## src/rtl/alu_arb_pkg.sv

```systemverilog
// alu_arb_pkg: shared widths, FSM state encoding and ALU control codes for alu_share_arbiter
package alu_arb_pkg;
  localparam int XLEN_DEF = 32;
  localparam int CTRW_DEF = 4;
  typedef enum logic [1:0] {IDLE, ISSUE, RESP} state_e;
  localparam logic [3:0] ALU_ADD  = 4'b0000;
  localparam logic [3:0] ALU_SUB  = 4'b1000;
  localparam logic [3:0] ALU_SLT  = 4'b0010;
  localparam logic [3:0] ALU_SLTU = 4'b1010;
  localparam logic [3:0] ALU_XOR  = 4'b0100;
  localparam logic [3:0] ALU_OR   = 4'b0110;
  localparam logic [3:0] ALU_AND  = 4'b0111;
endpackage

```

## src/rtl/rr_arb2.sv

```systemverilog
// rr_arb2: 2-way combinational round-robin; ports valid[1:0], last (previous winner) -> grant[1:0] one-hot or zero
module rr_arb2 (
  input  logic [1:0] valid,
  input  logic       last,
  output logic [1:0] grant
);
  always_comb grant = &valid ? (last ? 2'b01 : 2'b10) : valid;
endmodule

```

## src/rtl/alu_share_arbiter.sv

```systemverilog
// alu_share_arbiter: shares one external ALU between two valid/ready ports (req_*/rsp_* per port, alu_* to/from ALU); ALU_ARB_PERF_EN adds perf_grant0/perf_grant1/perf_conflict
module alu_share_arbiter
  import alu_arb_pkg::*;
#(
  parameter int XLEN = XLEN_DEF,
  parameter int CTRW = CTRW_DEF
) (
  input  logic                 clk,
  input  logic                 rst,
  input  logic [1:0]           req_valid,
  output logic [1:0]           req_ready,
  input  logic [1:0][XLEN-1:0] req_a,
  input  logic [1:0][XLEN-1:0] req_b,
  input  logic [1:0][CTRW-1:0] req_ctr,
  output logic [1:0]           rsp_valid,
  input  logic [1:0]           rsp_ready,
  output logic [XLEN-1:0]      rsp_out,
  output logic                 rsp_less,
  output logic                 rsp_zero,
  output logic [XLEN-1:0]      alu_a,
  output logic [XLEN-1:0]      alu_b,
  output logic [CTRW-1:0]      alu_ctr,
  input  logic [XLEN-1:0]      alu_out,
  input  logic                 alu_less,
  input  logic                 alu_zero
`ifdef ALU_ARB_PERF_EN
  ,
  output logic [31:0]          perf_grant0,
  output logic [31:0]          perf_grant1,
  output logic [31:0]          perf_conflict
`endif
);
  state_e state_q, state_d;
  logic last_q, last_d, own_q, own_d, acc;
  logic [1:0] grant;
  logic [XLEN-1:0] a_q, a_d, b_q, b_d, res_q, res_d;
  logic [CTRW-1:0] ctr_q, ctr_d;
  logic less_q, less_d, zero_q, zero_d;
  rr_arb2 u_arb (.valid(req_valid), .last(last_q), .grant(grant));
  always_comb begin
    req_ready = state_q == IDLE ? grant : 2'b00;
    acc       = |(req_valid & req_ready);
    own_d     = acc ? grant[1] : own_q;
    last_d    = acc ? grant[1] : last_q;
    a_d       = acc ? req_a[grant[1]] : a_q;
    b_d       = acc ? req_b[grant[1]] : b_q;
    ctr_d     = acc ? req_ctr[grant[1]] : ctr_q;
    res_d     = state_q == ISSUE ? alu_out : res_q;
    less_d    = state_q == ISSUE ? alu_less : less_q;
    zero_d    = state_q == ISSUE ? alu_zero : zero_q;
    rsp_valid = state_q == RESP ? (own_q ? 2'b10 : 2'b01) : 2'b00;
    state_d   = state_q == IDLE  ? (acc ? ISSUE : IDLE) :
                state_q == ISSUE ? RESP :
                state_q == RESP  ? (rsp_ready[own_q] ? IDLE : RESP) : IDLE;
  end
  always_ff @(posedge clk) begin
    if (rst) begin
      state_q <= IDLE;
      last_q  <= 1'b1;
      own_q   <= 1'b0;
      a_q     <= '0;
      b_q     <= '0;
      ctr_q   <= '0;
      res_q   <= '0;
      less_q  <= 1'b0;
      zero_q  <= 1'b0;
    end else begin
      state_q <= state_d;
      last_q  <= last_d;
      own_q   <= own_d;
      a_q     <= a_d;
      b_q     <= b_d;
      ctr_q   <= ctr_d;
      res_q   <= res_d;
      less_q  <= less_d;
      zero_q  <= zero_d;
    end
  end
  assign alu_a    = a_q;
  assign alu_b    = b_q;
  assign alu_ctr  = ctr_q;
  assign rsp_out  = res_q;
  assign rsp_less = less_q;
  assign rsp_zero = zero_q;
`ifdef ALU_ARB_PERF_EN
  logic [31:0] g0_q, g0_d, g1_q, g1_d, conf_q, conf_d;
  always_comb begin
    g0_d   = acc && !grant[1] ? g0_q + 32'd1 : g0_q;
    g1_d   = acc && grant[1] ? g1_q + 32'd1 : g1_q;
    conf_d = state_q == IDLE && &req_valid ? conf_q + 32'd1 : conf_q;
  end
  always_ff @(posedge clk) begin
    if (rst) begin
      g0_q   <= '0;
      g1_q   <= '0;
      conf_q <= '0;
    end else begin
      g0_q   <= g0_d;
      g1_q   <= g1_d;
      conf_q <= conf_d;
    end
  end
  assign perf_grant0   = g0_q;
  assign perf_grant1   = g1_q;
  assign perf_conflict = conf_q;
`endif
endmodule

```

## config.mk

```make
export PLATFORM = ihp-sg13g2
export DESIGN_NAME = alu_share_arbiter
export DESIGN_NICKNAME = d
export VERILOG_FILES = /design/src/rtl/alu_arb_pkg.sv /design/src/rtl/rr_arb2.sv /design/src/rtl/alu_share_arbiter.sv
export SDC_FILE = /design/constraint.sdc
export NUM_CORES = 1
export LEC_CHECK = 0
export ABC_AREA = 1
export BUFFER_PORTS_ARGS = -buffer_cell sg13g2_buf_2
export CAP_MARGIN = 20
export CORE_UTILIZATION = 46
export CTS_CLUSTER_SIZE = 4
export DETAILED_ROUTE_END_ITERATION = 10
export PLACE_DENSITY = 0.79
export SLEW_MARGIN = 20
export SYNTH_ARGS = -nofsm -noshare
export SYNTH_HDL_FRONTEND = slang
export SYNTH_SLANG_ARGS = --single-unit
export TNS_END_PERCENT = 30
```

## constraint.sdc

```tcl
create_clock -name clk -period 0.97 [get_ports clk]
set_input_delay 0.0485 -clock clk [delete_from_list [all_inputs] [get_ports clk]]
set_output_delay 0.0485 -clock clk [all_outputs]
set_load 0.02 [all_outputs]
```

## ihp-sg13g2_excerpts/config.mk

```make
# From ihp-sg13g2/config.mk (excerpt)
# The design's config.mk overrides what is set with ?=.
export DONT_USE_CELLS += \
sg13g2_lgcp_1 \
sg13g2_sighold \
sg13g2_slgcp_1 \
sg13g2_dfrbp_2
export IO_PLACER_V ?= Metal2
export IO_PLACER_H ?= Metal3
export MIN_ROUTING_LAYER    ?= Metal2
export MAX_ROUTING_LAYER    ?= Metal5
```

## ihp-sg13g2_excerpts/tech.lef

```lef
# From ihp-sg13g2/lef/sg13g2_tech.lef (excerpt)
LAYER Metal1
  TYPE ROUTING ;
  DIRECTION HORIZONTAL ;
  PITCH 0.42 ;
  WIDTH 0.16 ;
END Metal1
LAYER Metal2
  TYPE ROUTING ;
  DIRECTION VERTICAL ;
  PITCH 0.48 ;
  WIDTH 0.20 ;
END Metal2
LAYER Metal3
  TYPE ROUTING ;
  DIRECTION HORIZONTAL ;
  PITCH 0.42 ;
  WIDTH 0.20 ;
END Metal3
LAYER Metal4
  TYPE ROUTING ;
  DIRECTION VERTICAL ;
  PITCH 0.48 ;
  WIDTH 0.20 ;
END Metal4
LAYER Metal5
  TYPE ROUTING ;
  DIRECTION HORIZONTAL ;
  PITCH 0.42 ;
  WIDTH 0.20 ;
END Metal5
# From ihp-sg13g2/lef/sg13g2_stdcell.lef (excerpt)
SITE CoreSite
  CLASS CORE ;
  SIZE 0.48 BY 3.78 ;
END CoreSite
```

## ihp-sg13g2_excerpts/setRC.tcl

```tcl
# From ihp-sg13g2/setRC.tcl (excerpt)
# kohm/um and pF/um, for estimates until the routed wires are extracted.
set_layer_rc -layer Metal2 -resistance 2.53519E-03 -capacitance 1.69121E-04
set_layer_rc -layer Metal3 -resistance 1.54329E-03 -capacitance 1.82832E-04
set_layer_rc -layer Metal4 -resistance 6.31424E-04 -capacitance 1.66454E-04
set_layer_rc -layer Metal5 -resistance 6.84051E-04 -capacitance 8.57431E-05
set_wire_rc -signal -resistance 2.07259E-03 -capacitance 1.73072E-04
set_wire_rc -clock -resistance 2.48603E-03 -capacitance 1.44812E-04
```

## ihp-sg13g2_excerpts/cells.lib

```liberty
/* Parts of the Liberty data used for synthesis and timing (excerpt, values as in the source). It
   holds, for a selection of cell families, the type with the most total area after synthesis of run
   1. It also covers part of the worst setup path after synthesis of run 1. Delay tables are given
   for some arcs of that path. Other cells, attributes and tables are omitted. */
/* ihp-sg13g2/lib/sg13g2_stdcell_typ_1p20V_25C.lib */
library (sg13g2_stdcell_typ_1p20V_25C) {
  delay_model : table_lookup;
  capacitive_load_unit (1,pf);
  leakage_power_unit : "1pW";
  time_unit : "1ns";
  voltage_unit : "1V";
  input_threshold_pct_fall : 50;
  input_threshold_pct_rise : 50;
  nom_temperature : 25;
  nom_voltage : 1.2;
  output_threshold_pct_fall : 50;
  output_threshold_pct_rise : 50;
  slew_lower_threshold_pct_fall : 20;
  slew_lower_threshold_pct_rise : 20;
  slew_upper_threshold_pct_fall : 80;
  slew_upper_threshold_pct_rise : 80;
  operating_conditions (sg13g2_stdcell_typ_1p20V_25C) {
    process : 1;
    temperature : 25;
    voltage : 1.2;
  }
  lu_table_template (TIMING_DELAY_7x7ds1) {
    variable_1 : input_net_transition;
    variable_2 : total_output_net_capacitance;
  }
  cell (sg13g2_dfrbpq_1) {
    area : 48.9888;
    cell_leakage_power : 510.516;
    pin (Q) {
      direction : "output";
      function : "IQ";
      timing () {
        related_pin : "CLK";
        timing_sense : non_unate;
        timing_type : rising_edge;
        cell_fall (TIMING_DELAY_7x7ds1) {
          index_1 ("0.0186, 0.0966, 0.174, 0.3294, 0.6408, 1.263, 2.5074");
          index_2 ("0.001, 0.0234, 0.039, 0.0648, 0.108, 0.18, 0.3");
          values ( \
            "0.154285, 0.209118, 0.243731, 0.300859, 0.396453, 0.555453, 0.820278", \
            "0.191894, 0.246853, 0.281603, 0.338701, 0.434144, 0.593605, 0.857955", \
            "0.217177, 0.272107, 0.306819, 0.363899, 0.459339, 0.618299, 0.883161", \
            "0.253708, 0.308658, 0.343414, 0.400468, 0.495945, 0.654813, 0.919667", \
            "0.304544, 0.359502, 0.394272, 0.451322, 0.546755, 0.705678, 0.97054", \
            "0.373717, 0.428682, 0.463415, 0.520528, 0.615938, 0.774976, 1.03977", \
            "0.460282, 0.51517, 0.549932, 0.607023, 0.702482, 0.861511, 1.12629" \
          );
        }
      }
    }
    pin (CLK) {
      direction : "input";
      capacitance : 0.00276968;
    }
    pin (D) {
      direction : "input";
      capacitance : 0.00141962;
    }
    pin (RESET_B) {
      direction : "input";
      capacitance : 0.00508666;
    }
    ff (IQ,IQN) {
      clear : "RESET_B'";
      clocked_on : "CLK";
      next_state : "D";
    }
  }
  cell (sg13g2_inv_1) {
    area : 5.4432;
    cell_leakage_power : 63.0032;
    pin (Y) {
      direction : "output";
      function : "!(A)";
    }
    pin (A) {
      direction : "input";
      capacitance : 0.00286745;
    }
  }
  cell (sg13g2_nand2_1) {
    area : 7.2576;
    cell_leakage_power : 81.2456;
    pin (Y) {
      direction : "output";
      function : "!(A*B)";
      timing () {
        related_pin : "B";
        timing_sense : negative_unate;
        timing_type : combinational;
        cell_fall (TIMING_DELAY_7x7ds1) {
          index_1 ("0.0186, 0.0966, 0.174, 0.3294, 0.6408, 1.263, 2.5074");
          index_2 ("0.001, 0.0234, 0.039, 0.0648, 0.108, 0.18, 0.3");
          values ( \
            "0.0350609, 0.128175, 0.191859, 0.297118, 0.473446, 0.766725, 1.25585", \
            "0.0596944, 0.16506, 0.229528, 0.335047, 0.5114, 0.805367, 1.2942", \
            "0.0739712, 0.196359, 0.264002, 0.370969, 0.547623, 0.84148, 1.33094", \
            "0.0923331, 0.247586, 0.323694, 0.43819, 0.618674, 0.913244, 1.40263", \
            "0.116725, 0.327295, 0.421046, 0.55329, 0.750662, 1.05624, 1.54838", \
            "0.151386, 0.445147, 0.56843, 0.735453, 0.970356, 1.31214, 1.83084", \
            "0.202186, 0.606791, 0.781096, 1.00635, 1.30755, 1.72415, 2.31785" \
          );
        }
      }
    }
    pin (A) {
      direction : "input";
      capacitance : 0.00288593;
    }
    pin (B) {
      direction : "input";
      capacitance : 0.00297812;
    }
  }
  cell (sg13g2_nor2b_1) {
    area : 9.072;
    cell_leakage_power : 130.258;
    pin (Y) {
      direction : "output";
      function : "!(A+!B_N)";
      timing () {
        related_pin : "B_N";
        timing_sense : positive_unate;
        timing_type : combinational;
        cell_fall (TIMING_DELAY_7x7ds1) {
          index_1 ("0.0186, 0.0966, 0.174, 0.3294, 0.6408, 1.263, 2.5074");
          index_2 ("0.001, 0.0234, 0.039, 0.0648, 0.108, 0.18, 0.3");
          values ( \
            "0.0589287, 0.112919, 0.147915, 0.205441, 0.3015, 0.46138, 0.72774", \
            "0.0923238, 0.147495, 0.182569, 0.240117, 0.336242, 0.49602, 0.762228", \
            "0.113054, 0.169206, 0.204346, 0.261917, 0.358008, 0.517771, 0.78403", \
            "0.141796, 0.200574, 0.23575, 0.293502, 0.38953, 0.549345, 0.81555", \
            "0.180153, 0.243676, 0.279303, 0.336598, 0.432651, 0.592597, 0.858562", \
            "0.227179, 0.300972, 0.337455, 0.394904, 0.490573, 0.650177, 0.915576", \
            "0.280666, 0.371576, 0.412031, 0.471462, 0.567971, 0.728887, 0.994759" \
          );
        }
      }
    }
    pin (A) {
      direction : "input";
      capacitance : 0.00292348;
    }
    pin (B_N) {
      direction : "input";
      capacitance : 0.00226593;
    }
  }
}
```

Word level (Yosys, flattened, before mapping)
Index checks and enable logic that the tools add are counted.
{ "word_totals": {"reg_bits": 106, "latchBits": 0, "mem_bits_rw": 0, "rom_bits": 0, "in_bits": 176, "out_inout_bits": 106, "memories": 0} }
{ "op_classes": {"add_sub_neg": 0, "multipliers": 0, "div": 0, "magnitude_cmp": 2, "n_eq_ne": 2, "shifts": 0, "mux": 18, "n_bitwise": 1, "reduce_logical": 3} }
{ "ops": {"columns": ["operator", "n"], "rows": [
  ["32-bit 2-to-1 mux", 4],
  ["2-bit 2-to-1 mux", 9],
  ["4-bit 2-to-1 mux", 2],
  ["1-bit by 2-bit < comparator with 1-bit output, second input constant", 2],
  ["1-bit 2-to-1 mux", 3],
  ["2-bit bitwise AND", 1],
  ["2-bit by 1-bit equality test with 1-bit output, second input constant", 1],
  ["2-bit equality test, second input constant", 1],
  ["2-bit zero test", 1],
  ["2-bit AND reduction", 1],
  ["2-bit OR reduction", 1]
]} }

Logic depth before layout (Yosys ltp)
Gate-level depths: netlist of run 1.
{ "depth": {"word_depth": 7, "ltp_mapped": 10} }

Modules after synthesis
From an unflattened synthesis of run 1, not the netlist that was laid out.
{ "hier_totals": {"cells_unflattened": 636, "area_unflattened_um2": 9950.2} }
{ "modules_own_cells": {"columns": ["module", "instances", "cells_each", "area_each_um2"], "rows": [
  ["alu_share_arbiter", 1, 631, 9892.1],
  ["rr_arb2", 1, 5, 58.1]
]} }

Least setup slack after synthesis of run 1
No wires, ideal clock.
{ "synth_timing": {"path_kind": "flip-flop to flip-flop", "startpoint": "register last_q", "endpoint": "register a_q[0], in the netlist alu_a[0]", "setup_time_ps": 118, "arrival_time_ps": 876, "required_time_ps": 852, "setup_slack_ps": -23, "stages_incl_launch_ff": 11, "path_buffers": 5, "synth_period_minus_slack_ps": 993, "cell_sequence": "dfrbpq_1 nand2_2 buf_4 nand3_1 buf_8 nand2_2 buf_8 buf_8 buf_8 nand2_1 nor2b_1"} }
{ "synth_via": {"elab_chain_cells": 5} }
{ "synth_rtl": {"columns": ["element", "line_no", "text"], "rows": [
  ["start, declared", "alu_share_arbiter.sv:34", "logic last_q, last_d, own_q, own_d, acc;"],
  ["start signal, assigned", "alu_share_arbiter.sv:69", "last_q <= last_d;"],
  ["2-bit 2-to-1 mux (*) (2 in series)", "rr_arb2.sv:7", "always_comb grant = &valid ? (last ? 2'b01 : 2'b10) : valid;"],
  ["2-bit 2-to-1 mux", "alu_share_arbiter.sv:41", "req_ready = state_q == IDLE ? grant : 2'b00;"],
  ["2-bit bitwise AND", "alu_share_arbiter.sv:42", "acc = |(req_valid & req_ready);"],
  ["2-bit OR reduction", "alu_share_arbiter.sv:42", null],
  ["end signal, assigned", "alu_share_arbiter.sv:61", "a_q <= '0;"],
  ["end signal, assigned", "alu_share_arbiter.sv:71", "a_q <= a_d;"],
  ["end, declared", "alu_share_arbiter.sv:36", "logic [XLEN-1:0] a_q, a_d, b_q, b_d, res_q, res_d;"]
]} }
Every way passes the cells marked *; elsewhere a longest branch is shown, timed or not. The select of a mux whose other input is x is not followed.
A chain may end at the register's enable or synchronous reset.

Worst setup path in the final report of run 1
{ "layout_timing": {"startpoint": "register state_q[1]", "endpoint": "register a_q[31], in the netlist alu_a[31]"} }
{ "layout_via": {"elab_chain_cells": 4} }
{ "layout_rtl": {"columns": ["element", "line_no", "text"], "rows": [
  ["start, declared", "alu_share_arbiter.sv:33", "state_e state_q, state_d;"],
  ["start signal, assigned", "alu_share_arbiter.sv:68", "state_q <= state_d;"],
  ["2-bit zero test", "alu_share_arbiter.sv:41", null],
  ["2-bit 2-to-1 mux", "alu_share_arbiter.sv:41", null],
  ["2-bit bitwise AND", "alu_share_arbiter.sv:42", null],
  ["2-bit OR reduction", "alu_share_arbiter.sv:42", null]
]} }
No other way between the ends.

Cells and area after synthesis of run 1, for the excerpt's cell types
{ "synth_cell_usage": {"columns": ["lib_cell", "n", "area_um2"], "rows": [
  ["dfrbpq_1", 106, 5192.8],
  ["nor2b_1", 137, 1242.9],
  ["nand2_1", 140, 1016.1],
  ["inv_1", 177, 963.4],
  ["types not in the excerpt (12)", 354, 3184.3],
  ["all cells", 914, 11599.5]
]} }

Worst setup path after synthesis of run 1, arc by arc
No wires, ideal clock.
{ "synth_path_start": {"path_kind": "flip-flop to flip-flop", "launch_clk_at_ns": 0.0000} }
{ "synth_arcs": {"columns": ["lib_cell", "pins", "edge_in_out", "in_slew_ns", "load_pF", "cell_delay_ns", "t_out_ns"], "rows": [
  ["dfrbpq_1", "CLK -> Q", "rise -> fall", 0.0000, 0.0112, 0.1702, 0.1702],
  ["nand2_2", "A -> Y", "fall -> rise", 0.0437, 0.0039, 0.0310, 0.2012],
  ["buf_4", "A -> X", "rise -> rise", 0.0230, 0.0179, 0.0870, 0.2883],
  ["nand3_1", "B -> Y", "rise -> fall", 0.0353, 0.0084, 0.1043, 0.3926],
  ["buf_8", "A -> X", "fall -> fall", 0.1000, 0.0293, 0.1114, 0.5040],
  ["nand2_2", "B -> Y", "fall -> rise", 0.0292, 0.0087, 0.0394, 0.5434],
  ["buf_8", "A -> X", "rise -> rise", 0.0329, 0.0242, 0.0719, 0.6153],
  ["buf_8", "A -> X", "rise -> rise", 0.0262, 0.0422, 0.0757, 0.6910],
  ["buf_8", "A -> X", "rise -> rise", 0.0346, 0.0310, 0.0754, 0.7663],
  ["nand2_1", "B -> Y", "rise -> fall", 0.0295, 0.0022, 0.0437, 0.8101],
  ["nor2b_1", "B_N -> Y", "fall -> fall", 0.0315, 0.0014, 0.0655, 0.8756]
]} }
{ "synth_capture": {"arrival_time_ns": 0.8756, "required_time_ns": 0.8524, "setup_slack_ns": -0.0231} }

==> reports/results.ini, run 1 <==
[outcome]
outcome = finished, violations left
violations = max-fanout violations, negative setup slack

[clock_network]
htree_levels = 4
cts_buffers = 17
clk-insertion-delay-late_ns = 0.30
cts.sinks = 106
clkTransAtPathRegs_ns = 0.03
root_buffer = buf_8
clockBufferDepth = 2
tritoncts = done

[route]
wl_metal2_um = 17730
vias = 6988
route.metal3.wl_um = 13170
ant_nets = 0
wl_metal4_um = 1201
drtPass1Iterations = 5
drt_iter0_markers = 372
drc = 0
vias_per_cell = 4.907
wl_per_cell_um = 22.54
wl_um = 32090

[timing]
drv_slew = 0
max_slew_margin_pct = 93.10
rsz0062_at_grt = true
hold_violations = 0
max_freq_mhz = 889.0
whs_ns = 0.06187
layout_min_cycle_time_ns = 1.125
drv_fanout = 1
tightest_slew_ns = 0.1730
setup_viol = 95
worst_slack_ns = -0.1549
period_share_pct = 116.0
fin_skew_ns = 0.008255

[finish]
layout_common_cells = buf_2, inv_1, nor2b_1, tiehi, a21oi_1
area_growth_pct = 55.28
antenna_cells = 0
drive_gt1_share_pct = 30.62
final_common_cell = buf_2
fin_util_pct = 73.37
nets = 1596

[place]
io_buffer_count = 281
gp_congestion = 0.5917
dp.final_hpwl_um = 24300
place_ws_ns = -0.1325

[worst_setup_path]
start_kind = flop
critPathKind = flop to flop
crit_fanout = 8
reg2reg_slack_ns = -0.15
arrival_ns = 1.31
cp.required_ns = 1.15
crit_path_end_kind = flop
r2r_cells = 9

[logic_synthesis]
synth.cell_area_um2 = 11600
yosysTopAreaCellShare_pct = 44.77
ys_types = 16
yosys_warnings = 1
yosysSeqAreaShare_pct = 44.77
syn_inst = 914
syn_avg_cell_area_um2 = 12.69
synth_seq_cells = 106
synthTopCellsByArea = dfrbpq_1, nor2b_1, nand2_1, inv_1, a21oi_1
synth_area_leader_cell = dfrbpq_1

[die]
die_area_um2 = 37560
boundaryPins = 282
coreArea_um2 = 24550
die_y_um = 193.8
initial_core_util_pct = 47.25
fp.dieW_um = 193.8
num_tap_cells = 0
rows = 41

[power_and_ir_drop]
power-per-cell-area_nw_per_um2 = 763.4
irDropWorstVdd_mv = 22.13
power_leakage_nw = 570.7

[worst_hold_path]
hold_class = input port to flop
holdPathStages = 6

[grt]
grt_pass1_wl_um = 47640
grt_pass1_vias = 7110
grt_usage_pct = 11.13
grt_max_degree = 17
antenna_found_initial = 0
grt_overflow_total = 0

[job]
max_cap_violations = 0

## through the flow
stage	TNS (ns)	instance area [µm²]	cells	power, W
floorplan	-0.03863	12390	1019	0.008312
global placement	-3.873	15740	1353	0.009462
detailed placement	-5.700	15740	1353	0.009522
CTS	-7.988	17880	1424	0.01372
global route	-18.04	18010	1424	0.01429
finish	-9.550	18010	1424	0.01375
## synth_stat cells (all sizes together)
cell type	n
nor3	2
inv	177
o21ai	35
nor2	69
nor2b	137
nand3	71
buf	67
nand2b	1
tiehi	1
nand2	142
a21oi	106
dfrbpq	106
## timing repair
action / in CTS / in global routing
setup endpoints to repair: 74 / 107
gates resized for setup: 84 / 29
pin swaps: 3 / 1
hold buffers: 37 / 0
hold endpoints to repair: 37 / 0
setup buffers: 11 / 0
## flip-flops by register name, indices dropped and copies added, names as in the netlist
name / cells
alu_a: 32
alu_b: 32
rsp_out: 32
alu_ctr: 4
state_q: 2
last_q: 1
own_q: 1
rsp_less: 1
rsp_zero: 1
## power by group
| part | internal [W] | switching, W | total (W) |
|---|---|---|---|
| logic | 0.00170 | 0.00159 | 0.00328 |
| registers | 0.00654 | 0.000170 | 0.00671 |
| clock network | 0.00249 | 0.00127 | 0.00376 |
## logic make-up after synthesis
logic type	Yosys count	share of synthesized area, %
and+or+nand+nor	422	29.77
buffers and inverters	244	14.38
AOI/OAI and AO/OA	141	11.03
DFF	106	44.77
other	1	0.06257
## metal layers
metal	vias to the layer above	track usage, %	share of wire [%]
Metal5	-	0	0
Metal1	3755	-	-
Metal4	0	0.3913	3.7
Metal2	3072	28.93	55
Metal3	161	16.53	41
## path summary, 6_finish.rpt
path,startpoint,end
setup reg to reg,state_q[1],alu_a[31]
hold / removal,req_ctr[0],alu_ctr[0]
hold reg to reg,rsp_out[7],rsp_out[7]
setup / recovery,state_q[1],alu_a[31]
## layout make-up
cell class | count | area, µm²
fill | 1135 | 6537
timing repair buffer | 449 | 5374
clock inverter | 6 | 32.66
inverter | 177 | 992.5
sequential | 106 | 5196
multi-input combinational | 563 | 4897
clock buffer | 17 | 749.3
tie | 106 | 769.3
## critical path, cell delays in order, from the launching register on
cell and delay, ns:
dfrbpq_2 0.19, nor2_2 0.08, buf_1 0.08, nand3_1 0.13
buf_2 0.13, nand2_2 0.07, buf_8 0.12, buf_16 0.08
nand2_2 0.05, nor2b_1 0.08
No activity file was read; power rests on OpenSTA's default activity.
==> inputs of run 2 (changes only) <==
- CORE_MARGIN: not set -> 20
==> run 2 against run 1 <==
Compared with the run above:
- the run still ends with max-fanout violations, negative setup slack unresolved
- fmax increased by 7.2%
- sequential share of layout area decreased by 0.34 points
- global-route usage decreased by 0.50 points
- register-to-register slack improved by 0.08 ns
- non-clock buffer count increased by 21
- die area increased by 5.2%
- via count increased by 1.2%
- critical endpoint is now alu_a[13]
- largest cell class unchanged
- highest routed layer unchanged
==> reports/results.ini, run 2 (synthesis results as in run 1) <==
[power_and_ir_drop]
combPwrFrac_pct = 24.2
p_switching_w = 0.003066
p_seq_share_pct = 48.6
irDropWorstVdd_mv = 11.96
pwr-share-clk_pct = 27.2
power-per-cell-area_nw_per_um2 = 757.5
swShare_pct = 22.20
power_leakage_nw = 560.0
p_int_w = 0.01075

[worst_setup_path]
crit_path_end_kind = flop
critPathTopFamily = simple AND/OR/NAND/NOR gates
crit_chain = nand2_2, nand3_1, buf_4, buf_16, buf_16, buf_16, nand3_1, nand2_1, nor2b_2
crit_fanout = 5
cp.required_ns = 1.15
path_buf_inv = 4
arrival_ns = 1.23
cp_slowest_cell = dfrbpq_2
start_kind = flop
worst_path_largest_cell_delay_ns = 0.20
critPathKind = flop to flop
cp_common_cell = buf_16
reg2reg_slack_ns = -0.08

[outcome]
outcome = finished, violations left
violations = max-fanout violations, negative setup slack

[route]
drc = 0
drtPass1Iterations = 5
vias = 7070
drt_iter0_markers = 355
vias_per_cell = 4.893
ant_nets = 0
wl_um = 33190
wl_per_cell_um = 22.97

[timing]
worst_slack_ns = -0.07929
drv_fanout = 1
max_freq_mhz = 953.0
period_share_pct = 108.2
tightest_slew_ns = 0.1785
drv_slew = 0
setup_viol = 78
fin_skew_ns = 0.006644
hold_violations = 0
max_slew_margin_pct = 92.88
layout_min_cycle_time_ns = 1.049
rsz0062_at_grt = true

[finish]
area_growth_pct = 57.19
nets = 1617
final_common_cell = buf_2
drive_gt1_share_pct = 32.80
final_area_um2 = 18230
antenna_cells = 0
fin_util_pct = 74.27
layout_common_cells = buf_2, inv_1, nor2b_1, nand2_1, tiehi

[grt]
grt_usage_pct = 10.63
grt_max_degree = 17
grt_pass1_wl_um = 47600
grt_pass1_vias = 7004
grt_overflow_total = 0
antenna_found_initial = 0

[die]
die_y_um = 198.8
rows = 41
initial_core_util_pct = 47.25
coreArea_um2 = 24550
num_tap_cells = 0
boundaryPins = 282
die_area_um2 = 39520
fp.dieW_um = 198.8

[worst_hold_path]
hold_class = input port to flop

[job]
max_cap_violations = 0

[clock_network]
clockBufferDepth = 2
clkTransAtPathRegs_ns = 0.03
htree_levels = 4
cts.sinks = 106
clk-insertion-delay-late_ns = 0.30
tritoncts = done
root_buffer = buf_8
cts_buffers = 17

[place]
io_buffer_count = 281
dp.final_hpwl_um = 25270
placed_area_um2 = 15570
gp_congestion = 0.6080

==> run 2: cell types whose count changed in the layout (fill, tap and decap cells not counted), sizes merged <==
cell         delta
dlygate4sd3     -1
buf            +22
==> run 2: power groups by stage <==
stage | Combinational [W] | Clock [W] | Sequential [W]
after floorplan | 0.00131 | 0 | 0.00700
after global placement | 0.00262 | 0 | 0.00674
after detailed placement | 0.00267 | 0 | 0.00675
after CTS | 0.00296 | 0.00382 | 0.00670
after global routing | 0.00362 | 0.00398 | 0.00674
final | 0.00334 | 0.00376 | 0.00671
==> run 2: repair_timing <==
| action | in CTS | in global routing |
|---|---|---|
| setup buffers | 12 | 9 |
| pin swaps | 4 | 7 |
| hold buffers | 36 | 0 |
| resized for setup | 58 | 119 |
| cloned | 0 | 0 |
| endpoints found under the setup margin | 92 | 105 |
| hold endpoints to repair | 37 | 0 |
==> run 2: final timing paths <==
kind | from | endpoint | depth (start not counted)
max | last_q | alu_a[13] | 9
min | req_b[18] | alu_b[18] | 6
max reg2reg | last_q | alu_a[13] | 9
min reg2reg | rsp_out[10] | rsp_out[10] | 2
==> run 2: layer usage <==
layer | up-vias | routed length (µm) | GRT usage, %
Metal3 | 219 | 13010 | 15.19
Metal4 | 0 | 1616 | 0.7149
Metal1 | 3790 | - | -
Metal2 | 3061 | 18560 | 28.25
Metal5 | - | 0 | 0
==> run 2: stage by stage <==
stage | setup TNS, ns | cells | setup WS, ns | hold slack, ns | power [W]
2_1_floorplan | -0.03863 | 1019 | -0.001932 | 0.1012 | 0.008312
3_3_place_gp | -1.041 | 1366 | -0.05068 | 0.1756 | 0.009356
3_5_place_dp | -4.003 | 1368 | -0.1673 | 0.1840 | 0.009422
4_1_cts | -2.728 | 1438 | -0.08862 | 0.03773 | 0.01349
5_1_grt | -8.761 | 1445 | -0.1614 | 0.06725 | 0.01434
6_report | -2.539 | 1445 | -0.07929 | 0.06124 | 0.01381
==> run 2: area by class of cell <==
class / instances / area [µm²]
Tie cell: 106 / 769.3
Sequential cell: 106 / 5198
Fill cell: 1106 / 6316
Clock inverter: 6 / 32.66
Multi-Input combinational cell: 563 / 5030
Clock buffer: 17 / 749.3
Inverter: 177 / 990.7
Timing Repair Buffer: 470 / 5463
==> run 2: tightest hold or removal path: cells and delay by family <==
family | cells | cell delay (ns)
AO/OA/AOI/OAI | 1 | 0.03
AND/OR/NAND/NOR | 3 | 0.17
buffers and inverters | 2 | 0.09
==> inputs of run 3 (changes only) <==
- clock period: 0.97 -> 0.9 ns (I/O delays scaled with it)
==> run 3 against run 2 <==
Compared with the run above:
- total power rose by 8.3%
- critical path type unchanged
- clock skew grew 0.0066 ns
- largest power group unchanged
- die area unchanged
- hold slack improved by 0.0016 ns
- the flow still finishes with violations (max-fanout violations, negative setup slack)
- count of clock-buffer cells in the layout unchanged
- final cell count is essentially flat
- global-route usage increased by 0.40 points
==> reports/results.ini, run 3 (synthesis results as in run 1) <==
[finish]
area_growth_pct = 57.17
final_area_um2 = 18230
antenna_cells = 0
regArea_um2 = 5198
layout_common_cells = buf_2, inv_1, nor2b_1, tiehi, dfrbpq_1
multi_input_area_um2 = 5011
final_common_cell = buf_2
final_cells = 1444
fin_util_pct = 74.26
drive_gt1_share_pct = 33.31
nets = 1616
fillers = 1130

[worst_setup_path]
critPathKind = flop to flop
arrival_ns = 1.22
cp.required_ns = 1.06
crit_path_end_kind = flop
r2r_cells = 8
crit_fanout = 7
start_kind = flop

[grt]
antenna_found_initial = 0
globalRoutemetal3Util_pct = 16.18
top_usage_layer = Metal2
grt_max_degree = 17
grt_overflow_total = 0
grt_pass1_vias = 7155
grt_use_metal2_pct = 28.82
grtUsagemetal4_pct = 0.6922
grt_pass1_wl_um = 49090
grt_usage_pct = 11.03

[place]
dp.final_hpwl_um = 25620
io_buffer_count = 281
placed_area_um2 = 15760
placed_cells = 1370
gp_congestion = 0.6064

[power_and_ir_drop]
swShare_pct = 22.34
power_leakage_nw = 557.4
p_int_w = 0.01162
p_switching_w = 0.003343
pwr-share-clk_pct = 27.3
p_seq_share_pct = 48.3
combPwrFrac_pct = 24.4
power-per-cell-area_nw_per_um2 = 820.8
irDropWorstVdd_mv = 16.33

[timing]
tightest_slew_ns = 0.1779
drv_fanout = 1
worst_slack_ns = -0.1565
max_freq_mhz = 946.5
rsz0062_at_grt = true
max_slew_margin_pct = 92.90
fin_skew_ns = 0.01322
hold_violations = 0
setup_viol = 88
layout_min_cycle_time_ns = 1.056
drv_slew = 0
period_share_pct = 117.4

[clock_network]
cts_buffers = 17
root_buffer = buf_8
clkTransAtPathRegs_ns = 0.03
tritoncts = done
htree_levels = 4
clk-insertion-delay-late_ns = 0.31
clockBufferDepth = 2
cts.sinks = 106

[die]
rows = 41
num_tap_cells = 0
fp.dieW_um = 198.8
boundaryPins = 282
initial_core_util_pct = 47.25
die_area_um2 = 39520
die_y_um = 198.8
coreArea_um2 = 24550

[outcome]
outcome = finished, violations left
violations = max-fanout violations, negative setup slack

[worst_hold_path]
holdPathStages = 6
hold_class = input port to flop

[route]
drtPass1Iterations = 5
vias = 7077
drt_iter0_markers = 368
wl_per_cell_um = 23.03
ant_nets = 0
vias_per_cell = 4.901
wl_um = 33260
drc = 0

[job]
max_cap_violations = 0

-- run 3: cell types whose count changed in the layout (fill, tap and decap cells not counted), moves of 3 or more --
cell / delta
buf_1: -13
buf_16: -6
nand2_1: -22
nor2_1: +10
buf_2: +3
nor2_2: -10
nor2b_1: +14
nand2_2: +22
nor2b_2: -14
buf_8: +15
-- run 3: path summary, 6_finish.rpt --
check,start,endpoint,slack (ns)
max,last_q,alu_b[25],-0.16
min,req_a[4],alu_a[4],0.06
max reg2reg,last_q,alu_b[25],-0.16
min reg2reg,own_q,own_q,0.33
-- run 3: repair_timing --
item,in CTS,in global routing
hold buffers,36,1
pin swaps,4,2
endpoints found under the hold margin,37,1
gates resized for setup,123,35
endpoints found under the setup margin,105,105
setup buffers,15,3
-- run 3: per-layer routing --
| metal | part of all wire (%) | wire length [µm] |
|---|---|---|
| Metal4 | 5.1 | 1686 |
| Metal3 | 40 | 13410 |
| Metal5 | 0 | 0 |
| Metal2 | 55 | 18160 |
-- run 3: through the flow --
step	TNS (ns)	hold slack, ns	power [W]	setup slack (ns)
CTS	-7.048	0.001687	0.01485	-0.1489
global placement	-5.752	0.1748	0.01018	-0.08875
finish	-8.471	0.06285	0.01496	-0.1565
floorplan	-2.735	0.09772	0.008985	-0.06557
global route	-15.33	0.02727	0.01555	-0.2464
detailed placement	-7.868	0.1808	0.01025	-0.1360
-- run 3: worst max-delay path, stage by stage (launching register included) --
cell and delay (ns):
dfrbpq_2 0.20, nand2_2 0.08, nand3_1 0.08, buf_2 0.10, nand2_2 0.11, buf_8 0.13
buf_8 0.09, nand2_2 0.03, nor2b_1 0.11
-- run 3: final cells by class --
type | instances | share of cell area [%]
multi-input combinational | 563 | 27.49
timing repair buffer | 469 | 30.06
tie | 106 | 4.220
inverter | 177 | 5.434
clock inverter | 6 | 0.1791
clock buffer | 17 | 4.110
sequential | 106 | 28.51
-- run 3: power groups by stage --
stage	clock (W)	sequential (W)	combinational [W]
2_1_floorplan	0	0.00754	0.00144
3_3_place_gp	0	0.00726	0.00292
3_5_place_dp	0	0.00728	0.00297
4_1_cts	0.00414	0.00723	0.00348
5_1_grt	0.00433	0.00727	0.00396
6_report	0.00408	0.00723	0.00365
